--- config.mk ---
export PLATFORM = asap7
export DESIGN_NAME = fetch_queue
export DESIGN_NICKNAME = d
export VERILOG_FILES = /design/src/rtl/fetch_queue.sv
export SDC_FILE = /design/constraint.sdc
export NUM_CORES = 1
export LEC_CHECK = 0
export BUFFER_PORTS_ARGS = -buffer_cell BUFx2_ASAP7_75t_R
export CORE_MARGIN = 1.2
export CORE_UTILIZATION = 40
export CORNER = TC
export DETAILED_ROUTE_END_ITERATION = 8
export MAX_ROUTING_LAYER = M5
export RECOVER_POWER = 50
export SYNTH_ARGS = -nofsm -noshare
export SYNTH_HDL_FRONTEND = slang
export SYNTH_SLANG_ARGS = --single-unit
--- constraint.sdc ---
# times in ps, capacitances in fF
create_clock -name clk -period 470 [get_ports clk]
set_input_delay 94 -clock clk [delete_from_list [all_inputs] [get_ports clk]]
set_output_delay 94 -clock clk [all_outputs]
set_load 1 [all_outputs]
--- src/rtl/fetch_queue.sv ---
// fetch_queue
//   DEPTH-entry FIFO sitting between IF and ID. It replaces a single IF/ID
//   register. IF keeps fetching while ID stalls, until the queue fills.
//   ID sees the head entry, or a NOP bubble (all zeros) when the queue is empty.
//
// Ports
//   clk, reset            rising-edge clock; synchronous active-low reset
//   instrIn, PCIn         entry offered by IF
//   inValid               IF presents an entry this cycle
//   full                  queue holds DEPTH entries; IF must hold its PC
//   stall                 ID cannot consume the head this cycle
//   flush                 discard every entry (branch/jump redirect)
//   instrOut, PCOut       head entry; zero when empty
//   outValid              queue non-empty
//   count                 occupancy, 0..DEPTH
module fetch_queue #(
  parameter int IW    = 32,
  parameter int AW    = 32,
  parameter int DEPTH = 4,
  parameter int CW    = $clog2(DEPTH) + 1
) (
  input  logic          clk,
  input  logic          reset,
  input  logic [IW-1:0] instrIn,
  input  logic [AW-1:0] PCIn,
  input  logic          inValid,
  output logic          full,
  input  logic          stall,
  input  logic          flush,
  output logic [IW-1:0] instrOut,
  output logic [AW-1:0] PCOut,
  output logic          outValid,
  output logic [CW-1:0] count
);
  localparam int PW = $clog2(DEPTH);

  logic [IW+AW-1:0] mem_q [DEPTH];
  logic [IW+AW-1:0] mem_d [DEPTH];
  logic [PW-1:0]    wptr_q, wptr_d, rptr_q, rptr_d;
  logic [CW-1:0]    cnt_q, cnt_d;
  logic [IW+AW-1:0] head;
  logic             push, pop;

  // full comes from the registered count only, so stall never reaches it
  assign outValid = (cnt_q != '0);
  assign full     = (cnt_q == CW'(DEPTH));
  assign count    = cnt_q;

  // A full queue refuses new entries even when the head pops this same cycle
  assign push = inValid & ~full & ~flush;
  assign pop  = outValid & ~stall & ~flush;

  assign head     = mem_q[rptr_q];
  assign instrOut = outValid ? head[IW+AW-1:AW] : '0;
  assign PCOut    = outValid ? head[AW-1:0]     : '0;

  always_comb begin
    mem_d  = mem_q;
    wptr_d = wptr_q;
    rptr_d = rptr_q;
    cnt_d  = cnt_q;
    if (push) begin
      mem_d[wptr_q] = {instrIn, PCIn};
      wptr_d        = wptr_q + 1'b1;
    end
    if (pop) rptr_d = rptr_q + 1'b1;
    case ({push, pop})
      2'b10:   cnt_d = cnt_q + 1'b1;
      2'b01:   cnt_d = cnt_q - 1'b1;
      default: cnt_d = cnt_q;
    endcase
    // Stale storage is harmless: the count gates every read
    if (flush) begin
      wptr_d = '0;
      rptr_d = '0;
      cnt_d  = '0;
    end
  end

  always_ff @(posedge clk) begin
    if (!reset) begin
      wptr_q <= '0;
      rptr_q <= '0;
      cnt_q  <= '0;
    end else begin
      wptr_q <= wptr_d;
      rptr_q <= rptr_d;
      cnt_q  <= cnt_d;
    end
  end

  // Storage holds data only and is never reset
  always_ff @(posedge clk) begin
    if (reset) mem_q <= mem_d;
  end

endmodule

==> results.yml, run 1 <==
timing:
  slew_violations: 0
  setup_viol: 0
  min_period_ps: 463.4
  final-hold-violation-count: 0
  fin_skew_ps: 7.549
  worstMarginPinSlew_ps: 236.6
  setup_ws_ps: 6.592
  max_freq_mhz: 2158
  slew_headroom_pct: 26.07
  fin_crit_sh_pct: 98.60
  setup_tns_ps: 0
floorplan:
  start_util_pct: 40.85
  num_io_pins: 138
  die_w_um: 23.82
  core_sq_um: 449.2
  die_h_um: 23.82
  fp-row-count: 78
  die-area_sq_um: 567.3
synthesis:
  syn_inst: 1488
  synth_warnings: 1
  synth_comb_area_leader: "compound AO/OA/AOI/OAI gates"
  synth_seq_cells: 263
  synthAdderAreaFrac_pct: 0
  synth_cell_types: 26
  synth_compound_gate_area_share_pct: 29.65
  synth-xor-area-share_pct: 0.08740
  synth_common_cells: "DFFHQNx1 (263), INVx1 (201), AO21x1 (188), AND3x1 (134)"
  synth.top_cell.area_share_pct: 41.79
  synth_ff_type: "DFFHQNx1"
  async_reset_ff_share_pct: 0
  synth.area.top_cells: "DFFHQNx1 (42%), AO21x1 (9.0%), OA211x2 (8.4%), OA21x2 (7.3%), AND3x1 (6.4%)"
  synthSimpleGateAreaFrac_pct: 17.35
  syn_nets: 1557
  syn_area_per_cell_sq_um: 0.1233
  yosysSeqAreaShare_pct: 41.79
  yosysMostFrequentCell: "DFFHQNx1"
  yosys.area.top_type: "DFFHQNx1"
  syn_area_sq_um: 183.5
clock_tree:
  cts.sinks: 263
  root_buffer: "BUFx8"
  clk_latency_ps: 85
  numCtsBuffers: 16
  clk_pin_slew_ps: 19
  htreeDepth: 1
  cts_max_path_buffers: 3
  cts_tree: "done"
  holdBufCountCts: 0
placement:
  port_buffers: 137
  pre_cts_slack_ps: 94.32
  place_congestion: 0.5498
  hpwl_mm: 2.386
  dpl-instance-area_sq_um: 189.7
power:
  total_power_mw: 1.613
  power.density_nw_per_um2: 8184
  vdd_ir_drop_max_mv: 4.706
  leakagePower_nw: 188.6
flow_run:
  cap_violations: 0
route:
  ant_nets: 0
  wire_per_inst_um: 2.604
  drtIter0Drc: 306
  vias: 13290
  drc_errors: 0
  wl_m3_mm: 2.010
  via_per_inst: 7.838
  m2Wirelength_mm: 1.863
  route.m4.wl_um: 387
  firstDrtPassIters: 4
  totalWireLength_mm: 4.413
global_routing:
  m3_usage_pct: 17.66
  grt_first_pass_wirelength_mm: 6.651
  grt.busiest_layer: "M2"
  gr-usage-m2_pct: 22.77
  grt_pass1_vias: 11990
  grt_start_max_net_pins: 96
  gr-total-overflow: 0
  m4_usage_pct: 1.991
  track_usage_pct: 11.90
finish:
  drive_above_1_share_pct: 31.64
  finish.utilization_pct: 43.87
  syn_to_final_growth_pct: 7.381
  finalNetCount: 1598
  num_antenna_cells: 0
  final_cell_area_sq_um: 197.0
setup_path:
  endpoint_kind: "output port"
  crit_family: "buffers and inverters"
  critPathArrivalTime_ps: 369
  worst-path-buf-inv: 3
  crit_path_max_fanout: 42
  crit_path_cell_trace: "BUFx3, BUFx4, NAND2x1, OA211x2, OA21x2, BUFx2"
  cp_slowest_stage_delay_ps: 84
  slowest_stage: "DFFHQNx3"
  cp-start-kind: "register"
  path_class: "register to output port"
  critical_path_required_ps: 376
min_path:
  hold_class: "primary input to register"
run_status:
  status: "complete, no violations"
-- routing by layer --
| metal | part of all wire (%) | up-vias |
|---|---|---|
| M7 | 0 | - |
| M6 | 0 | 0 |
| M5 | 3.4 | 0 |
| M4 | 8.8 | 95 |
| M3 | 46 | 718 |
| M2 | 42 | 7326 |
| M1 | - | 5146 |
-- path summary, 6_finish.rpt --
path / startpoint / slack [ps] / depth (start not counted) / to
setup / recovery: rptr_q[0] / 7 / 6 / PCOut[15]
hold reg to reg: mem_q[17] / 65 / 2 / mem_q[17]
hold / removal: PCIn[15] / 33 / 2 / mem_q[207]
setup reg to reg: count[1] / 157 / 5 / mem_q[34]
-- kinds of logic after synthesis --
group                  Yosys count
buffers and inverters          345
AND/OR/NAND/NOR                351
flip-flops                     263
XOR/XNOR                         1
AO/OA/AOI/OAI                  528
-- through the flow --
step	hold WS [ps]	instances
after floorplan	63.34	1488
after global placement	64.45	1663
after detailed placement	64.65	1663
after CTS	29.96	1691
after global routing	27.09	1695
final	32.74	1695
-- what timing repair did --
action | 4_1_cts | 5_1_grt
hold endpoints to repair | 0 | 0
setup buffers | 0 | 4
setup endpoints to repair | 0 | 13
resized for setup | 0 | 3
-- state kept, by name (all words and copies together) (netlist names) --
register,flops
mem_q,256
count,3
rptr_q,2
wptr_q,2
-- final cells by class --
type	count	area (sq um)
fillers	2351	252.2
multi-input cells	880	86.53
flip-flops and latches	263	76.76
repair buffers	166	13.41
inverters	202	8.894
clock buffers	23	6.255
well taps	156	4.549
clock inverters	5	0.6415
-- where the power goes --
part           internal [mW]  leakage [nW]  total (mW)  switching, mW
Combinational          0.139           119       0.253          0.114
Sequential             0.787          59.2       0.831         0.0432
Clock                  0.285          10.2       0.529          0.244
-- placed cells by master (no fill, tap or decap), types with 6 or more instances in the layout --
cell type	instances
NAND2x1	128
OA21x2	132
AO21x1	188
DFFHQNx1	260
BUFx3	15
AND2x2	8
AND3x1	134
BUFx6f	11
BUFx2	138
OR4x1	65
AO21x2	6
OA211x2	132
AOI21x1	64
BUFx16f	14
INVx1	198
(Power assumes the default switching activity.)
==> run 2, diff against run 1 <==
--- a/config.mk
+++ b/config.mk
@@ -5,13 +5,14 @@
 export SDC_FILE = /design/constraint.sdc
 export NUM_CORES = 1
 export LEC_CHECK = 0
-export BUFFER_PORTS_ARGS = -buffer_cell BUFx2_ASAP7_75t_R
+export BUFFER_PORTS_ARGS = -buffer_cell BUFx4_ASAP7_75t_R
 export CORE_MARGIN = 1.2
 export CORE_UTILIZATION = 40
 export CORNER = TC
 export DETAILED_ROUTE_END_ITERATION = 8
 export MAX_ROUTING_LAYER = M5
 export RECOVER_POWER = 50
+export SKIP_CTS_REPAIR_TIMING = 1
 export SYNTH_ARGS = -nofsm -noshare
 export SYNTH_HDL_FRONTEND = slang
 export SYNTH_SLANG_ARGS = --single-unit
==> results.yml, run 2 (same netlist as run 1, synthesis figures left out) <==
setup_path:
  crit_path_max_fanout: 65
  critPathArrivalTime_ps: 526
  cp-start-kind: "register"
  crit_family: "buffers and inverters"
  endpoint_kind: "register"
  critical_path_required_ps: 547
  path_class: "register to register"
  crit_top_cell: "BUFx2"
  slowest_stage: "BUFx2"
  worst-path-buf-inv: 2
  crit_path_cell_trace: "BUFx2, NAND2x2, OA211x2, BUFx2, AOI21x1, AO21x1"
  cp_slowest_stage_delay_ps: 190
global_routing:
  grt.busiest_layer: "M2"
  m3_usage_pct: 18.47
  gr-total-overflow: 0
  track_usage_pct: 12.28
  grt_start_max_net_pins: 129
  grt_first_pass_wirelength_mm: 6.828
  grt_pass1_vias: 12180
  gr-usage-m2_pct: 23.71
  m4_usage_pct: 2.053
clock_tree:
  cts.sinks: 263
  clk_pin_slew_ps: 19
  cts_tree: "done"
  cts_max_path_buffers: 3
  htreeDepth: 1
  clk_latency_ps: 89
  numCtsBuffers: 17
  root_buffer: "BUFx8"
finish:
  largest_register_ffs: 256
  syn_to_final_growth_pct: 9.987
  final_common_cell: "DFFHQNx1"
  largest-register: "mem_q"
  final_cell_area_sq_um: 201.8
  num_antenna_cells: 0
  drive_above_1_share_pct: 32.04
  final_cell_mix: "DFFHQNx1 (259), INVx1 (199), AO21x1 (188)"
  finalNetCount: 1609
placement:
  pre_cts_slack_ps: 82.79
  dpl-instance-area_sq_um: 194.9
  place_congestion: 0.5578
  port_buffers: 137
  hpwl_mm: 2.531
power:
  leakagePower_nw: 200.3
  total_power_mw: 1.623
  power.density_nw_per_um2: 8042
  vdd_ir_drop_max_mv: 3.786
timing:
  worstMarginPinSlew_ps: 460.1
  setup_tns_ps: 0
  fin_crit_sh_pct: 95.59
  slew_violations: 195
  min_period_ps: 449.3
  fin_skew_ps: 10.45
  setup_viol: 0
  setup_ws_ps: 20.70
  final-hold-violation-count: 0
  max_freq_mhz: 2226
  rsz0062_at_grt: "no"
  slew_headroom_pct: -43.78
floorplan:
  core_sq_um: 449.2
  num_io_pins: 138
  die_h_um: 23.82
  die-area_sq_um: 567.3
  start_util_pct: 40.85
  fp-row-count: 78
  die_w_um: 23.82
run_status:
  status: "finished with violations"
  violations: "capacitance limit, slew limit"
min_path:
  hold_class: "primary input to register"
route:
  wire_per_inst_um: 2.663
  totalWireLength_mm: 4.546
  drtIter0Drc: 294
  firstDrtPassIters: 4
  vias: 13420
  via_per_inst: 7.864
  ant_nets: 0
  drc_errors: 0
flow_run:
  cap_violations: 2
## run 2: changes by cell type in the layout (fill, tap and decap cells not counted), moves of 2 or more
cell / delta
BUFx4: +137
BUFx2: -130
BUFx4f: +3
BUFx6f: +3
BUFx3: +2
INVx2: -2
NAND2x1: +2
NAND2x2: -2
## run 2: metal layers
layer	vias up	wire, um	share of wire, %
M1	5169	-	-
M2	7452	1918	42
M3	705	2120	47
M4	97	381	8.4
M5	0	126	2.8
M6	0	0	0
M7	-	0	0
## run 2: per-stage QoR
stage          std cells  hold slack, ps  util, %
2_1_floorplan       1488           63.34        -
3_3_place_gp        1674           64.51    43.38
3_5_place_dp        1674           64.62    43.38
4_1_cts             1704           33.34    44.92
5_1_grt             1707           31.65    44.93
6_report            1707           35.43    44.93
## run 2: path summary, 6_finish.rpt
check | from | endpoint | slack [ps] | depth (start not counted)
setup / recovery | count[1] | mem_q[230] | 21 | 6
hold / removal | PCIn[22] | mem_q[214] | 35 | 2
setup reg to reg | count[1] | mem_q[230] | 21 | 6
hold reg to reg | mem_q[29] | mem_q[29] | 65 | 2
## run 2: cell type report
| cell class | instances | area, sq um |
|---|---|---|
| flip-flops and latches | 263 | 76.78 |
| clock buffers | 26 | 6.240 |
| fillers | 2273 | 247.4 |
| multi-input cells | 880 | 86.42 |
| inverters | 202 | 8.894 |
| well taps | 156 | 4.549 |
| clock inverters | 4 | 0.6998 |
| repair buffers | 176 | 18.25 |
## run 2: where the power goes
group          total [mW]  leakage, nW  internal [mW]  switching [mW]
sequential          0.831         59.3          0.788          0.0431
clock               0.529         10.2          0.280           0.250
combinational       0.263          131          0.148           0.115
total                1.62          200           1.22           0.407
==> run 3, diff against run 2 <==
--- a/config.mk
+++ b/config.mk
@@ -11,7 +11,7 @@
 export CORNER = TC
 export DETAILED_ROUTE_END_ITERATION = 8
 export MAX_ROUTING_LAYER = M5
-export RECOVER_POWER = 50
+export SETUP_SLACK_MARGIN = 30.0
 export SKIP_CTS_REPAIR_TIMING = 1
 export SYNTH_ARGS = -nofsm -noshare
 export SYNTH_HDL_FRONTEND = slang
==> results.yml, run 3 (same netlist as run 1, synthesis figures left out) <==
clock_tree:
  htreeDepth: 1
  cts.sinks: 263
  cts_tree: "done"
  clk_latency_ps: 88
  root_buffer: "BUFx8"
  clk_pin_slew_ps: 18
  cts_max_path_buffers: 3
  numCtsBuffers: 17
floorplan:
  start_util_pct: 40.85
  fp-row-count: 78
  num_io_pins: 138
  die-area_sq_um: 567.3
  core_sq_um: 449.2
  die_w_um: 23.82
  die_h_um: 23.82
route:
  firstDrtPassIters: 4
  totalWireLength_mm: 4.542
  via_per_inst: 7.817
  drc_errors: 0
  vias: 13360
  ant_nets: 0
  drtIter0Drc: 304
  wire_per_inst_um: 2.658
finish:
  syn_to_final_growth_pct: 10.58
  largest-register: "mem_q"
  drive_above_1_share_pct: 32.26
  largest_register_ffs: 256
  final_cell_mix: "DFFHQNx1 (259), INVx1 (198), AO21x1 (188)"
  finalNetCount: 1611
  num_antenna_cells: 0
  seq_area_sq_um: 76.78
  multiInputGateArea_sq_um: 86.43
  final_common_cell: "DFFHQNx1"
  nFillCells: 2261
setup_path:
  crit_path_max_fanout: 19
  reg2reg_to: "mem_q[169]"
  r2r_cells: 6
  worstReg2RegStart: "count[0]"
  endpoint_kind: "output port"
  cp-start-kind: "register"
  critical_path_required_ps: 376
  path_class: "register to output port"
  timing.reg2reg.setup_slack_ps: 134
  critPathArrivalTime_ps: 342
global_routing:
  grt_first_pass_wirelength_mm: 6.828
  grt_pass1_vias: 12180
  gr-total-overflow: 0
  grt_start_max_net_pins: 129
  track_usage_pct: 12.28
power:
  leakagePower_nw: 203.6
  total_power_mw: 1.624
  vdd_ir_drop_max_mv: 3.789
  power.density_nw_per_um2: 8002
min_path:
  hold_class: "primary input to register"
  min_to: "mem_q[199]"
  whs_path_depth: 2
  worstHoldStart: "PCIn[7]"
timing:
  fin_skew_ps: 9.867
  max_freq_mhz: 2291
  fin_crit_sh_pct: 92.86
  min_period_ps: 436.5
  slew_violations: 0
  setup_viol: 0
  rsz0062_at_grt: "yes"
  slew_headroom_pct: 25.64
  setup_tns_ps: 0
  worstMarginPinSlew_ps: 237.9
  setup_ws_ps: 33.55
  final-hold-violation-count: 0
placement:
  hpwl_mm: 2.531
  place_congestion: 0.5578
  port_buffers: 137
  pre_cts_slack_ps: 82.79
flow_run:
  cap_violations: 0
run_status:
  status: "complete, no violations"
-- run 3: changes by cell type in the layout (fill, tap and decap cells not counted), sizes merged --
cell and delta:
BUF +2
-- run 3: final cells by class --
class,count,area share [%]
Sequential cell,263,37.84
Tap cell,156,2.242
Timing Repair Buffer,178,9.492
Multi-Input combinational cell,880,42.60
Inverter,202,4.412
Clock inverter,4,0.3449
Clock buffer,26,3.075
-- run 3: worst max-delay path, cell delays in order (launching register included) --
cell and delay [ps]:
DFFHQNx3 84, BUFx6f 32, BUFx4f 35, NAND2x1 19, OA211x2 28, OA21x2 22
BUFx4 24
-- run 3: metal layers --
layer / vias up / wire length (um) / part of all wire, % / GRT usage [%]
M6: 0 / 0 / 0 / -
M4: 96 / 385 / 8.5 / 2.053
M3: 689 / 2112 / 46 / 18.47
M5: 0 / 126 / 2.8 / 1.671
M1: 5173 / - / - / -
M2: 7402 / 1917 / 42 / 23.71
M7: - / 0 / 0 / -
-- run 3: per-stage QoR --
stage | hold slack [ps] | instance area (sq um) | utilization [%] | cells
after floorplan | 63.34 | 183.5 | - | 1488
after global placement | 64.51 | 194.9 | 43.38 | 1674
after global routing | 31.65 | 202.9 | 45.17 | 1709
after detailed placement | 64.62 | 194.9 | 43.38 | 1674
final | 36.33 | 202.9 | 45.17 | 1709
after CTS | 33.34 | 201.8 | 44.92 | 1704
-- run 3: worst max path at each step --
stage,startpoint,end,slack (ps),cells past startpoint
after floorplan,rptr_q[0],PCOut[23],163,6
final,rptr_q[0],PCOut[18],34,6
after detailed placement,rptr_q[0],instrOut[15],83,5
after CTS,rptr_q[0],instrOut[15],-10,5
after global routing,rptr_q[0],instrOut[15],25,5
after global placement,rptr_q[0],instrOut[15],90,5
-- run 3: power breakdown --
part	switching (mW)	internal (mW)	total, mW
sequential	0.0430	0.788	0.831
clock	0.249	0.280	0.529
combinational	0.115	0.148	0.264
total	0.407	1.22	1.62
